`src/rtl/act_pipe.sv`:
```
// Three-stage elastic activation pipe: sigmoid / tanh / ReLU / leaky ReLU on signed fixed point.
// Optional ACT_TANH_EN macro enables the tanh pre/post-scale; undefined, mode 01 behaves as sigmoid.
module act_pipe #(
  parameter int unsigned DATA_W = 32,
  parameter int unsigned FRAC_W = 24
) (
  input  logic              clk,
  input  logic              rst_n,
  input  logic              in_valid,
  output logic              in_ready,
  input  logic [DATA_W-1:0] in_data,
  input  logic [1:0]        in_mode,
  input  logic              in_last,
  output logic              out_valid,
  input  logic              out_ready,
  output logic [DATA_W-1:0] out_data,
  output logic              out_last
);

  typedef logic signed [DATA_W-1:0] word_t;

  typedef enum logic [1:0] {
    MODE_SIG   = 2'b00,
    MODE_TANH  = 2'b01,
    MODE_RELU  = 2'b10,
    MODE_LEAKY = 2'b11
  } mode_e;

  typedef enum logic [2:0] {SEG_0, SEG_1, SEG_2, SEG_3, SEG_4} seg_e;

  localparam word_t ONE     = word_t'(1) << FRAC_W;
  localparam word_t B       = word_t'((64'd1 << (FRAC_W + 3)) / 64'd5);
  localparam word_t E       = ONE << 3;
  localparam word_t NEG_B   = -B;
  localparam word_t NEG_E   = -E;
  localparam word_t ONE_8   = ONE >>> 3;
  localparam word_t ONE_2   = ONE >>> 1;
  localparam word_t SEVEN_8 = ONE - ONE_8;
`ifdef ACT_TANH_EN
  localparam word_t MOST_POS = word_t'({1'b0, {(DATA_W-1){1'b1}}});
  localparam word_t MOST_NEG = ~MOST_POS;
`endif

  typedef struct packed {
    mode_e mode;
    logic  last;
    word_t x;
    word_t xp;
    seg_e  seg;
  } s1_t;

  typedef struct packed {
    mode_e mode;
    logic  last;
    word_t x;
    word_t s;
  } s2_t;

  typedef struct packed {
    logic  last;
    word_t y;
  } s3_t;

  logic  v1_q, v1_d, v2_q, v2_d, v3_q, v3_d;
  s1_t   s1_q, s1_d;
  s2_t   s2_q, s2_d;
  s3_t   s3_q, s3_d;
  logic  ready1, ready2, ready3, accept;
  word_t xp_in, xp1, s_core, x2, s2v, y_post;
  seg_e  seg_in;

  // Ready ripples combinationally back from out_ready; a stage takes data when empty or draining.
  always_comb begin
    ready3   = !v3_q || out_ready;
    ready2   = !v2_q || ready3;
    ready1   = !v1_q || ready2;
    in_ready = rst_n && ready1;
    accept   = in_valid && in_ready;
    v1_d     = ready1 ? accept : v1_q;
    v2_d     = ready2 ? v1_q   : v2_q;
    v3_d     = ready3 ? v2_q   : v3_q;
  end

  // Stage 1: pre-scale and segment classification.
  always_comb begin
    xp_in = $signed(in_data);
`ifdef ACT_TANH_EN
    if (mode_e'(in_mode) == MODE_TANH) begin
      if (in_data[DATA_W-1] != in_data[DATA_W-2])
        xp_in = in_data[DATA_W-1] ? MOST_NEG : MOST_POS;
      else
        xp_in = $signed(in_data) <<< 1;
    end
`endif
    if (xp_in < NEG_E)      seg_in = SEG_0;
    else if (xp_in < NEG_B) seg_in = SEG_1;
    else if (xp_in < B)     seg_in = SEG_2;
    else if (xp_in < E)     seg_in = SEG_3;
    else                    seg_in = SEG_4;

    s1_d = s1_q;
    if (accept) begin
      s1_d.mode = mode_e'(in_mode);
      s1_d.last = in_last;
      s1_d.x    = $signed(in_data);
      s1_d.xp   = xp_in;
      s1_d.seg  = seg_in;
    end
  end

  // Stage 2: piecewise-linear sigmoid core.
  always_comb begin
    xp1 = s1_q.xp;
    case (s1_q.seg)
      SEG_0:   s_core = '0;
      SEG_1:   s_core = ONE_8 + (xp1 >>> 6);
      SEG_2:   s_core = ONE_2 + (xp1 >>> 2);
      SEG_3:   s_core = SEVEN_8 + (xp1 >>> 6);
      default: s_core = ONE;
    endcase

    s2_d = s2_q;
    if (v1_q && ready2) begin
      s2_d.mode = s1_q.mode;
      s2_d.last = s1_q.last;
      s2_d.x    = s1_q.x;
      s2_d.s    = s_core;
    end
  end

  // Stage 3: post-scale; ReLU modes use the original x carried down the pipe.
  always_comb begin
    x2  = s2_q.x;
    s2v = s2_q.s;
    case (s2_q.mode)
      MODE_RELU:  y_post = x2[DATA_W-1] ? '0 : x2;
      MODE_LEAKY: y_post = x2[DATA_W-1] ? (x2 >>> 3) : x2;
`ifdef ACT_TANH_EN
      MODE_TANH:  y_post = (s2v <<< 1) - ONE;
`endif
      default:    y_post = s2v;
    endcase

    s3_d = s3_q;
    if (v2_q && ready3) begin
      s3_d.last = s2_q.last;
      s3_d.y    = y_post;
    end
  end

  always_ff @(posedge clk or negedge rst_n) begin
    if (!rst_n) begin
      v1_q <= 1'b0;
      v2_q <= 1'b0;
      v3_q <= 1'b0;
      s1_q <= '0;
      s2_q <= '0;
      s3_q <= '0;
    end else begin
      v1_q <= v1_d;
      v2_q <= v2_d;
      v3_q <= v3_d;
      s1_q <= s1_d;
      s2_q <= s2_d;
      s3_q <= s3_d;
    end
  end

  assign out_valid = v3_q;
  assign out_data  = s3_q.y;
  assign out_last  = s3_q.last;

endmodule

```
`config.mk`:
```
export PLATFORM = asap7
export DESIGN_NAME = act_pipe
export DESIGN_NICKNAME = d
export VERILOG_FILES = /design/src/rtl/act_pipe.sv
export SDC_FILE = /design/constraint.sdc
export NUM_CORES = 1
export LEC_CHECK = 0
export ABC_AREA = 0
export BUFFER_PORTS_ARGS = -buffer_cell BUFx2_ASAP7_75t_R
export CAP_MARGIN = 15
export CORE_MARGIN = 1.5
export CORE_UTILIZATION = 50
export CORNER = WC
export DETAILED_ROUTE_END_ITERATION = 7
export HOLD_SLACK_MARGIN = 12.0
export PLACE_DENSITY = 0.8
export RECOVER_POWER = 100
export SETUP_SLACK_MARGIN = 20.0
export SYNTH_ARGS = -nofsm -noshare
export SYNTH_HDL_FRONTEND = slang
export SYNTH_SLANG_ARGS = --single-unit
```
`constraint.sdc`:
```
# times in ps, capacitances in fF
create_clock -name clk -period 420 [get_ports clk]
set_input_delay 21 -clock clk [delete_from_list [all_inputs] [get_ports clk]]
set_output_delay 21 -clock clk [all_outputs]
set_load 0.5 [all_outputs]
```
==> results of run 1 <==
## power groups by stage
stage | Clock, uW | Sequential [uW] | Combinational (uW)
floorplan | 0 | 427 | 233
global placement | 0 | 437 | 299
detailed placement | 0 | 438 | 302
CTS | 316 | 433 | 322
global route | 326 | 438 | 340
finish | 313 | 434 | 321
## worst paths after layout
path | slack, ps | cells past startpoint | endpoint
setup reg to reg | 9 | 6 | s2v[28]
hold / removal | 18 | 5 | xp1[11]
max in group asynchronous | 56 | 6 | s2v[20]
setup / recovery | 9 | 6 | s2v[28]
min in group asynchronous | 35 | 5 | out_data[23]
hold reg to reg | 84 | 1 | out_data[29]
## cells by family (layout without fill, tap and decap cells)
| kind of cell | after synthesis | after routing | share of synthesized area (%) |
|---|---|---|---|
| DFF | 140 | 140 | 51.1 |
| and+or+nand+nor | 192 | 192 | 16.8 |
| AOI/OAI and AO/OA | 219 | 219 | 24.5 |
| xor gates and xnor gates | 10 | 10 | 1.54 |
| buffers and inverters | 102 | 337 | 6.02 |
| other | 1 | 140 | 0.0421 |
## registers in the layout (all words and copies together) (netlist names), 3 cells and up
register	count
out_data	32
s1_q	6
s2_q	3
s2v	31
x2	32
xp1	32
## area by class of cell
type | instances | area, sq um
clock buffers | 25 | 4.94
flip-flops and latches | 140 | 53.1
well taps | 104 | 3.03
tie cells | 140 | 6.12
repair buffers | 254 | 19.1
multi-input cells | 421 | 44.6
inverters | 51 | 2.23
fillers | 1016 | 68.0
clock inverters | 7 | 0.539
## per-layer routing
layer | up-vias | GRT usage (%) | share of wire (%)
M7 | - | 0 | 0
M6 | 0 | 0 | 0
M5 | 0 | 1.85 | 2.0
M4 | 54 | 2.34 | 11
M3 | 517 | 15.7 | 48
M2 | 4285 | 21.2 | 39
M1 | 2918 | - | -
## through the flow
step | power [uW] | std cells | cell area, sq um | setup WS, ps
6_report | 1070 | 1142 | 134 | 9.20
5_1_grt | 1100 | 1142 | 134 | 4.06
4_1_cts | 1070 | 1132 | 133 | 20.5
3_5_place_dp | 741 | 959 | 117 | 24.9
3_3_place_gp | 736 | 959 | 117 | 29.3
2_1_floorplan | 660 | 803 | 110 | 34.2
## timing repair
item | CTS | global route
hold buffers | 140 | 3
pin swaps | 0 | 2
setup buffers | 1 | 6
setup endpoints to repair | 1 | 24
cloned | 0 | 1
endpoints found under the hold margin | 133 | 3
resized for setup | 0 | 8
## Yosys cell counts
| master | n |
|---|---|
| AND3x4 | 1 |
| OA222x2 | 28 |
| NAND2x1 | 16 |
| OAI21x1 | 4 |
| TIEHIx1 | 1 |
| AO211x2 | 1 |
| OR2x2 | 6 |
| OR5x1 | 1 |
| NOR2x1 | 67 |
| AOI211x1 | 2 |
| AOI21x1 | 56 |
| XNOR2x2 | 8 |
| BUFx3 | 6 |
| AO22x1 | 1 |
| BUFx6f | 3 |
| OA211x2 | 27 |
| OR3x1 | 34 |
| AND2x2 | 38 |
| AND5x1 | 1 |
| NAND3x1 | 1 |
| OA31x2 | 1 |
| OAI22x1 | 3 |
| NOR3x1 | 3 |
| AO32x1 | 3 |
| BUFx2 | 42 |
| AO21x1 | 67 |
| OA21x2 | 22 |
| OA22x2 | 1 |
| XOR2x2 | 2 |
| DFFASRHQNx1 | 140 |
| OR4x1 | 7 |
| INVx1 | 51 |
| AND3x1 | 8 |
| AND4x1 | 9 |
| AO221x1 | 3 |
## critical path, delay by kind of cell, from the launching register on
kind	cells	cell delay (ps)
AO/OA/AOI/OAI	2	60
buffers and inverters	1	58
flip-flops	1	111
AND/OR/NAND/NOR	3	144
==> reports/qor.yml, run 1 <==
wl_m3_microns: 1000
die_y_microns: 17.4
hold_viol: 0
path_cells: "BUFx2 -> OR4x1 -> OA21x2 -> OR3x1 -> AND3x1 -> AOI21x1"
pwr-share-seq_pct: 40.6
status: "complete, but fails checks"
syn_to_final_growth_pct: 28.6
synth_area_leader_cell: "DFFASRHQNx1"
place.gp.congestion: 0.539
drc: 0
yosysSeqAreaShare_pct: 51.1
vias: 7774
firstDrtPassIters: 4
cts-root-buf: "BUFx4"
cp-startpoint: "xp1[27]"
slew_headroom_pct: -24.5
cp.required_ps: 508
synth_warnings: 1
grt_usage_pct: 8.35
clkTransAtPathRegs_ps: 23
layout_common_cells: "240 x BUFx2, 140 x DFFASRHQNx1, 140 x TIEHIx1"
ys_top_cells_by_area: "DFFASRHQNx1 51%, AOI21x1 6.3%, AO21x1 5.6%"
diodes: 0
io-pin-count: 74
tns_ps: 0
grt_max_degree: 60
switching_share_pct: 30.0
min_path_type: "in -> reg"
rsz0062_at_grt: "true"
postRouteAntennaNets: 0
ys_ff_latch: 140
vias_per_cell: 6.81
worst_ir_drop_vdd_mv: 3.25
clk_latency_ps: 125
critPathSlowestCell: "DFFASRHQNx1"
hold_start: "in_data[11]"
syn_avg_cell_area_sq_um: 0.157
p_sw_uw: 320
p_leak_uw: 1.24
cp.arrival_ps: 499
synthCells: 664
violations: "max-slew violations"
max_freq_mhz: 2430
setup_viol: 0
finalCriticalPeriod_ps: 411
cts_tree: "done"
wl_microns: 2100
dieArea_sq_um: 303
rr_startpoint: "xp1[27]"
coreArea_sq_um: 202
min_period_over_period_pct: 97.8
skew_ps: 9.11
drv_cap: 0
powerDensity_nw_per_um2: 8000
mostFrequentLayoutCell: "BUFx2"
synth_top_area_share_pct: 51.1
drt-initial-drc-count: 249
clockPowerShare_pct: 29.3
initial_core_util_pct: 51.5
cellInternalPower_uw: 747
critPathLaunchType: "flip-flop"
rows: 52
wl_per_cell_microns: 1.84
clockBufferDepth: 2
drive_above_1_share_pct: 40.6
worst-setup-path-type: "reg -> reg"
final_nets: 1064
clock_sinks: 140
hpwlAfterDp_microns: 1420
synth_cell_types: 35
endpoint_kind: "flip-flop"
htree_num_levels: 4
timing.hold.ws_ps: 18.1
cpPeakStageDelay_ps: 111
comb_power_share_pct: 30.1
grt_pass1_vias: 6788
die_w_microns: 17.4
tightest_slew_ps: 398
critPathMaxFanout: 8
grt_pass1_wl_microns: 3370
grt_overflow: 0
wl_m4_microns: 228
fin_util_pct: 66.3
netlist_area_sq_um: 104
m2_length_microns: 823
numCtsBuffers: 17
port_buffers: 73
maxSlewViolCount: 60
Power figures use the tool's default switching activity.
==> run 2, diff against run 1 <==
Settings changed: ABC_AREA 0 to 1.
==> run 2 against run 1 <==
Effect of this change:
- the run ends with max-slew violations, negative setup slack unresolved
- via count increased by 5.1%
- clock skew is 1.3 ps lower
- global-route usage grew 1.0 points
- routed wire length up 14%
- setup slack got worse by 17 ps
- fmax shrank 4.0%
- combinational power down 6.9%
- critical path type unchanged
- critical endpoint is now s1_q[2]
==> reports/qor.yml, run 2 <==
yosysSeqAreaShare_pct: 49.4  # was 51.1%
pre_cts_slack_ps: 13.1  # was 24.9 ps
diodes: 0  # unchanged
fin_ws_ps: -7.73  # was 9.20 ps
worst-setup-path-type: "reg -> reg"  # unchanged
synth_top_area_share_pct: 49.4  # was 51.1%
cpPeakStageDelay_ps: 98  # was 111 ps
vias: 8172  # was 7774
fin_util_pct: 66.3  # about the same
syn_avg_cell_area_sq_um: 0.139  # was 0.157 sq um
die_y_microns: 17.7  # was 17.4 microns
initial_core_util_pct: 51.3  # was 51.5%
drv_cap: 0  # unchanged
synth_warnings: 1  # unchanged
cp.arrival_ps: 519  # was 499 ps
clock_sinks: 140  # unchanged
wl_m4_microns: 308  # was 228 microns
port_buffers: 73  # unchanged
synthCells: 773  # was 664
grt_pass1_wl_microns: 3770  # was 3370 microns
mostFrequentLayoutCell: "BUFx2"  # unchanged
endpoint_kind: "flip-flop"  # unchanged
hold_viol: 0  # unchanged
io-pin-count: 74  # unchanged
violations: "max-slew violations, negative setup slack"  # was max-slew violations
powerDensity_nw_per_um2: 7080  # was 8000 nW/um^2
synthTopCellsByCount: "153 x INVx1, 140 x DFFASRHQNx1, 127 x NOR2x1"  # was 140 x DFFASRHQNx1, 67 x AO21x1, 67 x NOR2x1
ys_ff_latch: 140  # unchanged
rsz0062_at_grt: "true"  # unchanged
placed_cells: 1085  # was 959
r2r-end: "s1_q[2]"  # was s2v[28]
stdcell_count: 1240  # was 1142
postRouteAntennaNets: 0  # unchanged
min_period_over_period_pct: 102  # was 97.8%
finalCriticalPeriod_ps: 428  # was 411 ps
synth.most_common_cell: "INVx1"  # was DFFASRHQNx1
critPathLaunchType: "flip-flop"  # unchanged
hold_start: "in_data[13]"  # was in_data[11]
final_nets: 1160  # was 1064
vias_per_cell: 6.59  # was 6.81
firstDrtPassIters: 4  # unchanged
ys_top_cells_by_area: "DFFASRHQNx1 49%, NOR2x1 10%, AO21x1 8.7%"  # was DFFASRHQNx1 51%, AOI21x1 6.3%, AO21x1 5.6%
netlist_area_sq_um: 107  # was 104 sq um
hpwlAfterDp_microns: 1590  # was 1420 microns
coreArea_sq_um: 209  # was 202 sq um
status: "complete, but fails checks"  # unchanged
placed_area_sq_um: 121  # was 117 sq um
die_w_microns: 17.7  # was 17.4 microns
drive_above_1_share_pct: 30.6  # was 40.6%
min_path_type: "in -> reg"  # unchanged
clockBufferDepth: 2  # unchanged
cp.required_ps: 511  # was 508 ps
layout_common_cells: "200 x BUFx2, 152 x INVx1, 140 x DFFASRHQNx1, 140 x TIEHIx1"  # was 240 x BUFx2, 140 x DFFASRHQNx1, 140 x TIEHIx1
hold_depth: 6  # was 5
cts_tree: "done"  # unchanged
drt-initial-drc-count: 303  # was 249
grt_usage_pct: 9.38  # was 8.35%
maxUsedRoutingLayer: "M5"  # unchanged
maxSlewViolCount: 57  # was 60
cp-startpoint: "out_valid"  # was xp1[27]
hold_path_end: "xp1[13]"  # was xp1[11]
cts-root-buf: "BUFx4"  # unchanged
htree_num_levels: 4  # unchanged
timing.hold.ws_ps: 14.6  # was 18.1 ps
p_leak_uw: 1.34  # was 1.24 uW
wl_microns: 2390  # was 2100 microns
critPathSlowestCell: "DFFASRHQNx1"  # unchanged
worst_ir_drop_vdd_mv: 2.98  # was 3.25 mV
tightest_slew_ps: 372  # was 398 ps
postLayoutCellArea_sq_um: 139  # was 134 sq um
r2r_cells: 10  # was 6
crit_top_cell: "OA21x2"
wl_m3_microns: 1170  # was 1000 microns
clkTransAtPathRegs_ps: 23  # about the same
dieArea_sq_um: 312  # was 303 sq um
setup_viol: 7  # was 0
grt_max_degree: 57  # was 60
max_freq_mhz: 2340  # was 2430 MHz
synth_area_leader_cell: "DFFASRHQNx1"  # unchanged
skew_ps: 7.76  # was 9.11 ps
clk_latency_ps: 124  # was 125 ps
wl_per_cell_microns: 1.92  # was 1.84 microns
rr_startpoint: "out_valid"  # was xp1[27]
synth_cell_types: 34  # was 35
rows: 53  # was 52
place.gp.congestion: 0.571  # was 0.539
drc: 0  # unchanged
slew_headroom_pct: -16.2  # was -24.5%
path_cells: "OR2x6 -> NOR2x2 -> INVx2 -> OA21x2 -> BUFx3 -> NAND2x2 -> BUFx6f -> INVx8 -> OAI21x1 -> OA21x2"  # was BUFx2 -> OR4x1 -> OA21x2 -> OR3x1 -> AND3x1 -> AOI21x1
numCtsBuffers: 17  # unchanged
critPathMaxFanout: 13  # was 8
grt_overflow: 0  # unchanged
synthFlopType: "DFFASRHQNx1"  # unchanged
ys_async_sr_fraction_pct: 100  # unchanged
m2_length_microns: 862  # was 823 microns
grt_pass1_vias: 7545  # was 6788
syn_to_final_growth_pct: 29.2  # was 28.6%
r2r_slack_ps: -8  # was 9 ps
[run 2: cell types whose count changed after synthesis, moves of 26 or more]
| cell | delta |
|---|---|
| AO21x1 | +40 |
| AO221x1 | +40 |
| AOI21x1 | -50 |
| INVx1 | +102 |
| NOR2x1 | +60 |
| OA211x2 | -26 |
| OA222x2 | -28 |
| OR3x1 | -32 |
[run 2: cells by family (layout without fill, tap and decap cells)]
| family | Yosys count | after routing | share of synthesized area (%) |
|---|---|---|---|
| other | 1 | 140 | 0.0407 |
| buffers and inverters | 193 | 415 | 9.50 |
| and+or+nand+nor | 224 | 224 | 18.5 |
| DFF | 140 | 140 | 49.4 |
| AOI/OAI and AO/OA | 210 | 210 | 21.8 |
| xor gates and xnor gates | 5 | 5 | 0.746 |
[run 2: how the worst max path moves through the flow]
stage / end / slack, ps / depth (start not counted)
2_1_floorplan: s1_q[2] / -25 / 10
3_3_place_gp: s2v[7] / 20 / 6
3_5_place_dp: s2v[7] / 13 / 6
4_1_cts: in_ready / -1 / 6
5_1_grt: s1_q[1] / -15 / 11
6_report: s1_q[2] / -8 / 10
[run 2: report_power, final]
group / switching, uW / total [uW] / leakage [uW] / internal [uW]
Sequential: 38.8 / 383 / 0.310 / 343
Combinational: 152 / 299 / 0.932 / 147
Clock: 128 / 301 / 0.102 / 173
[run 2: layer usage]
layer	up-vias	global-route usage (%)
M7	-	0
M6	0	0
M5	0	2.04
M4	56	2.72
M3	644	19.0
M2	4423	22.2
M1	3049	-
[run 2: what timing repair did]
action / CTS / global route
hold buffers: 106 / 0
gates cloned: 4 / 4
endpoints found under the setup margin: 48 / 78
pin swaps: 5 / 1
endpoints found under the hold margin: 90 / 0
gates resized for setup: 54 / 16
setup buffers: 9 / 0
[run 2: layout make-up]
class,instances,area (sq um)
clock inverters,10,1.15
tie cells,140,6.12
well taps,106,3.09
multi-input cells,439,45.3
flip-flops and latches,140,53.1
repair buffers,228,18.9
fillers,996,70.6
inverters,155,6.94
clock buffers,22,4.23
[run 2: per-stage QoR]
stage	TNS (ps)	power [uW]
2_1_floorplan	-30.6	584
3_3_place_gp	0	654
4_1_cts	-1.24	978
3_5_place_dp	0	658
5_1_grt	-206	1010
6_report	-29.3	983
[run 2: critical path: cells and delay by family, from the launching register on]
kind            cells  cell delay [ps]
buf+inv             4              100
flops               1               98
simple gates        3               96
compound gates      3               95
==> run 3, diff against run 2 <==
Settings changed: BUFFER_PORTS_ARGS -buffer_cell BUFx2_ASAP7_75t_R to default, DONT_BUFFER_PORTS from default to 1, PLACE_DENSITY 0.8 to 0.77.
==> run 3 against run 2 <==
Effect of this change:
- the flow finishes with violations (max-capacitance violations, max-slew violations, negative setup slack)
- combinational power shrank 8.4%
- first-iteration DRC count shrank 37%
- clock skew grew 1.9 ps
- largest power group unchanged
- non-clock buffer count shrank 17
==> reports/qor.yml, run 3 (synthesis results as in run 2) <==
status: "complete, but fails checks"  # unchanged
violations: "max-capacitance violations, max-slew violations, negative setup slack"  # was max-slew violations, negative setup slack
initial_core_util_pct: 51.3  # unchanged
syn_to_final_growth_pct: 27.7  # was 29.2%
drv_cap: 1  # was 0
tightest_slew_ps: 667  # was 372 ps
powerDensity_nw_per_um2: 7030  # was 7080 nW/um^2
cp-startpoint: "out_valid"  # unchanged
min_period_over_period_pct: 101  # was 102%
cpPeakStageDelay_ps: 96  # was 98 ps
cp.depth: 10  # unchanged
wl_per_cell_microns: 2.00  # was 1.92 microns
pwr-share-seq_pct: 39.7  # was 38.9%
hold_viol: 0  # unchanged
clockPowerShare_pct: 31.9  # was 30.6%
mostFrequentLayoutCell: "BUFx2"  # unchanged
drc: 0  # unchanged
min_path_type: "in -> reg"  # unchanged
slew_headroom_pct: -108  # was -16.2%
max_freq_mhz: 2360  # was 2340 MHz
stdcell_count: 1222  # was 1240
placed_cells: 1012  # was 1085
cp.arrival_ps: 534  # was 519 ps
clock_sinks: 140  # unchanged
postRouteAntennaNets: 0  # unchanged
grt_pass1_wl_microns: 3680  # was 3770 microns
cellInternalPower_uw: 667  # was 663 uW
critPathSlowestCell: "DFFASRHQNx1"  # unchanged
maxSlewViolCount: 141  # was 57
cts_tree: "done"  # unchanged
coreArea_sq_um: 209  # unchanged
numCtsBuffers: 17  # unchanged
dieArea_sq_um: 312  # unchanged
rows: 53  # unchanged
critPathMaxFanout: 7  # was 13
r2r_cells: 10  # unchanged
final_nets: 1144  # was 1160
vias: 8181  # was 8172
crit_top_cell: "BUFx6f"  # was OA21x2
finalCriticalPeriod_ps: 423  # was 428 ps
drt-initial-drc-count: 191  # was 303
r2r-end: "xp1[12]"  # was s1_q[2]
firstDrtPassIters: 5  # was 4
clkTransAtPathRegs_ps: 22  # was 23 ps
port_buffers: 0  # was 73
m2_usage_pct: 22.6  # was 22.2%
clockBufferDepth: 2  # unchanged
grtUsagem3_pct: 17.6  # was 19.0%
die_y_microns: 17.7  # unchanged
comb_power_share_pct: 28.4  # was 30.4%
top_usage_layer: "M2"  # unchanged
power_uw: 964  # was 983 uW
rr_startpoint: "out_valid"  # unchanged
critPathLaunchType: "flip-flop"  # unchanged
skew_ps: 9.63  # was 7.76 ps
grtUsagem4_pct: 3.02  # was 2.72%
hpwlAfterDp_microns: 1560  # was 1590 microns
place.gp.congestion: 0.568  # was 0.571
worst-setup-path-type: "reg -> reg"  # unchanged
diodes: 0  # unchanged
grt_usage_pct: 9.25  # was 9.38%
cp-endpoint: "xp1[12]"  # was s1_q[2]
vias_per_cell: 6.69  # was 6.59
cp.required_ps: 531  # was 511 ps
io-pin-count: 74  # unchanged
clk_latency_ps: 125  # was 124 ps
setup_viol: 2  # was 7
r2r_slack_ps: -3  # was -8 ps
layout_common_cells: "183 x BUFx2, 151 x INVx1, 140 x DFFASRHQNx1, 140 x TIEHIx1, 118 x NOR2x1"  # was 200 x BUFx2, 152 x INVx1, 140 x DFFASRHQNx1, 140 x TIEHIx1
pre_cts_slack_ps: 15.9  # was 13.1 ps
drive_above_1_share_pct: 28.6  # was 30.6%
p_leak_uw: 1.32  # was 1.34 uW
htree_num_levels: 4  # unchanged
critPathBufInv: 4  # unchanged
grt_max_degree: 141  # was 57
path_delay_family: "simple AND/OR/NAND/NOR gates"  # was buffers and inverters
wl_microns: 2440  # was 2390 microns
grt_pass1_vias: 7279  # was 7545
p_sw_uw: 296  # was 318 uW
worst_ir_drop_vdd_mv: 2.82  # was 2.98 mV
fin_ws_ps: -3.02  # was -7.73 ps
grt_overflow: 0  # unchanged
path_cells: "OR2x6 -> NOR2x2 -> INVx2 -> OA21x2 -> NAND2x2 -> BUFx6f -> BUFx6f -> BUFx12f -> NOR2x1 -> AO21x1"  # was OR2x6 -> NOR2x2 -> INVx2 -> OA21x2 -> BUFx3 -> NAND2x2 -> BUFx6f -> INVx8 -> OAI21x1 -> OA21x2
endpoint_kind: "flip-flop"  # unchanged
switching_share_pct: 30.7  # was 32.4%
die_w_microns: 17.7  # unchanged
rsz0062_at_grt: "true"  # unchanged
nFillCells: 964  # was 996
cts-root-buf: "BUFx4"  # unchanged
-- run 3: cell count changes in the layout (fill, tap and decap cells not counted), sizes merged --
| cell | previous run | this run |
|---|---|---|
| INV | 164 | 159 |
| CKINVDC | 1 | 0 |
| BUF | 250 | 238 |
-- run 3: worst reg2reg max path, stage delays in order (launching register included) --
cell and delay (ps):
DFFASRHQNx1 96, OR2x6 49, NOR2x2 21, INVx2 16, OA21x2 47, NAND2x2 36
BUFx6f 36, BUFx6f 26, BUFx12f 28, NOR2x1 17, AO21x1 37
-- run 3: worst min-delay path by stage --
stage	from	endpoint	slack [ps]	cells past startpoint
detailed placement	rst_n	s1_q[69]	-3	0
global route	in_data[1]	xp1[1]	13	5
global placement	rst_n	s1_q[67]	-2	0
finish	in_data[15]	s1_q[0]	18	9
CTS	in_data[15]	s1_q[0]	13	9
floorplan	rst_n	out_data[0]	-7	0
-- run 3: timing repair --
action | CTS | global route
endpoints found under the setup margin | 37 | 69
pin swaps | 2 | 5
endpoints found under the hold margin | 182 | 0
hold buffers | 160 | 0
cloned | 0 | 5
setup buffers | 4 | 11
-- run 3: cell type report --
class	count	area, sq um	share of cell area (%)
clock buffers	27	5.06	3.69
clock inverters	3	0.233	0.170
inverters	155	6.93	5.05
multi-input cells	439	44.6	32.6
flip-flops and latches	140	53.1	38.7
well taps	106	3.09	2.25
tie cells	140	6.12	4.46
repair buffers	211	17.9	13.1
repair inverters	1	0.0875	0.0638
-- run 3: layer usage --
layer,wire length (microns),part of all wire [%]
M2,858,35
M3,1160,48
M4,355,15
M5,64,2.6
M6,0,0
M7,0,0
-- run 3: through the flow --
| stage | util [%] | area [sq um] | hold slack, ps | TNS (ps) |
|---|---|---|---|---|
| after floorplan | - | 114 | -7.25 | -30.6 |
| after global placement | 55.5 | 116 | -1.97 | 0 |
| after detailed placement | 55.5 | 116 | -2.52 | 0 |
| after CTS | 63.9 | 134 | 12.5 | 0 |
| after global routing | 65.5 | 137 | 13.4 | -135 |
| final | 65.5 | 137 | 17.9 | -4.37 |
-- run 3: power by group through the flow --
stage | Sequential (uW) | Clock (uW) | Combinational (uW)
floorplan | 381 | 0 | 203
global placement | 385 | 0 | 230
detailed placement | 386 | 0 | 233
CTS | 382 | 309 | 263
global route | 386 | 321 | 291
finish | 382 | 308 | 274
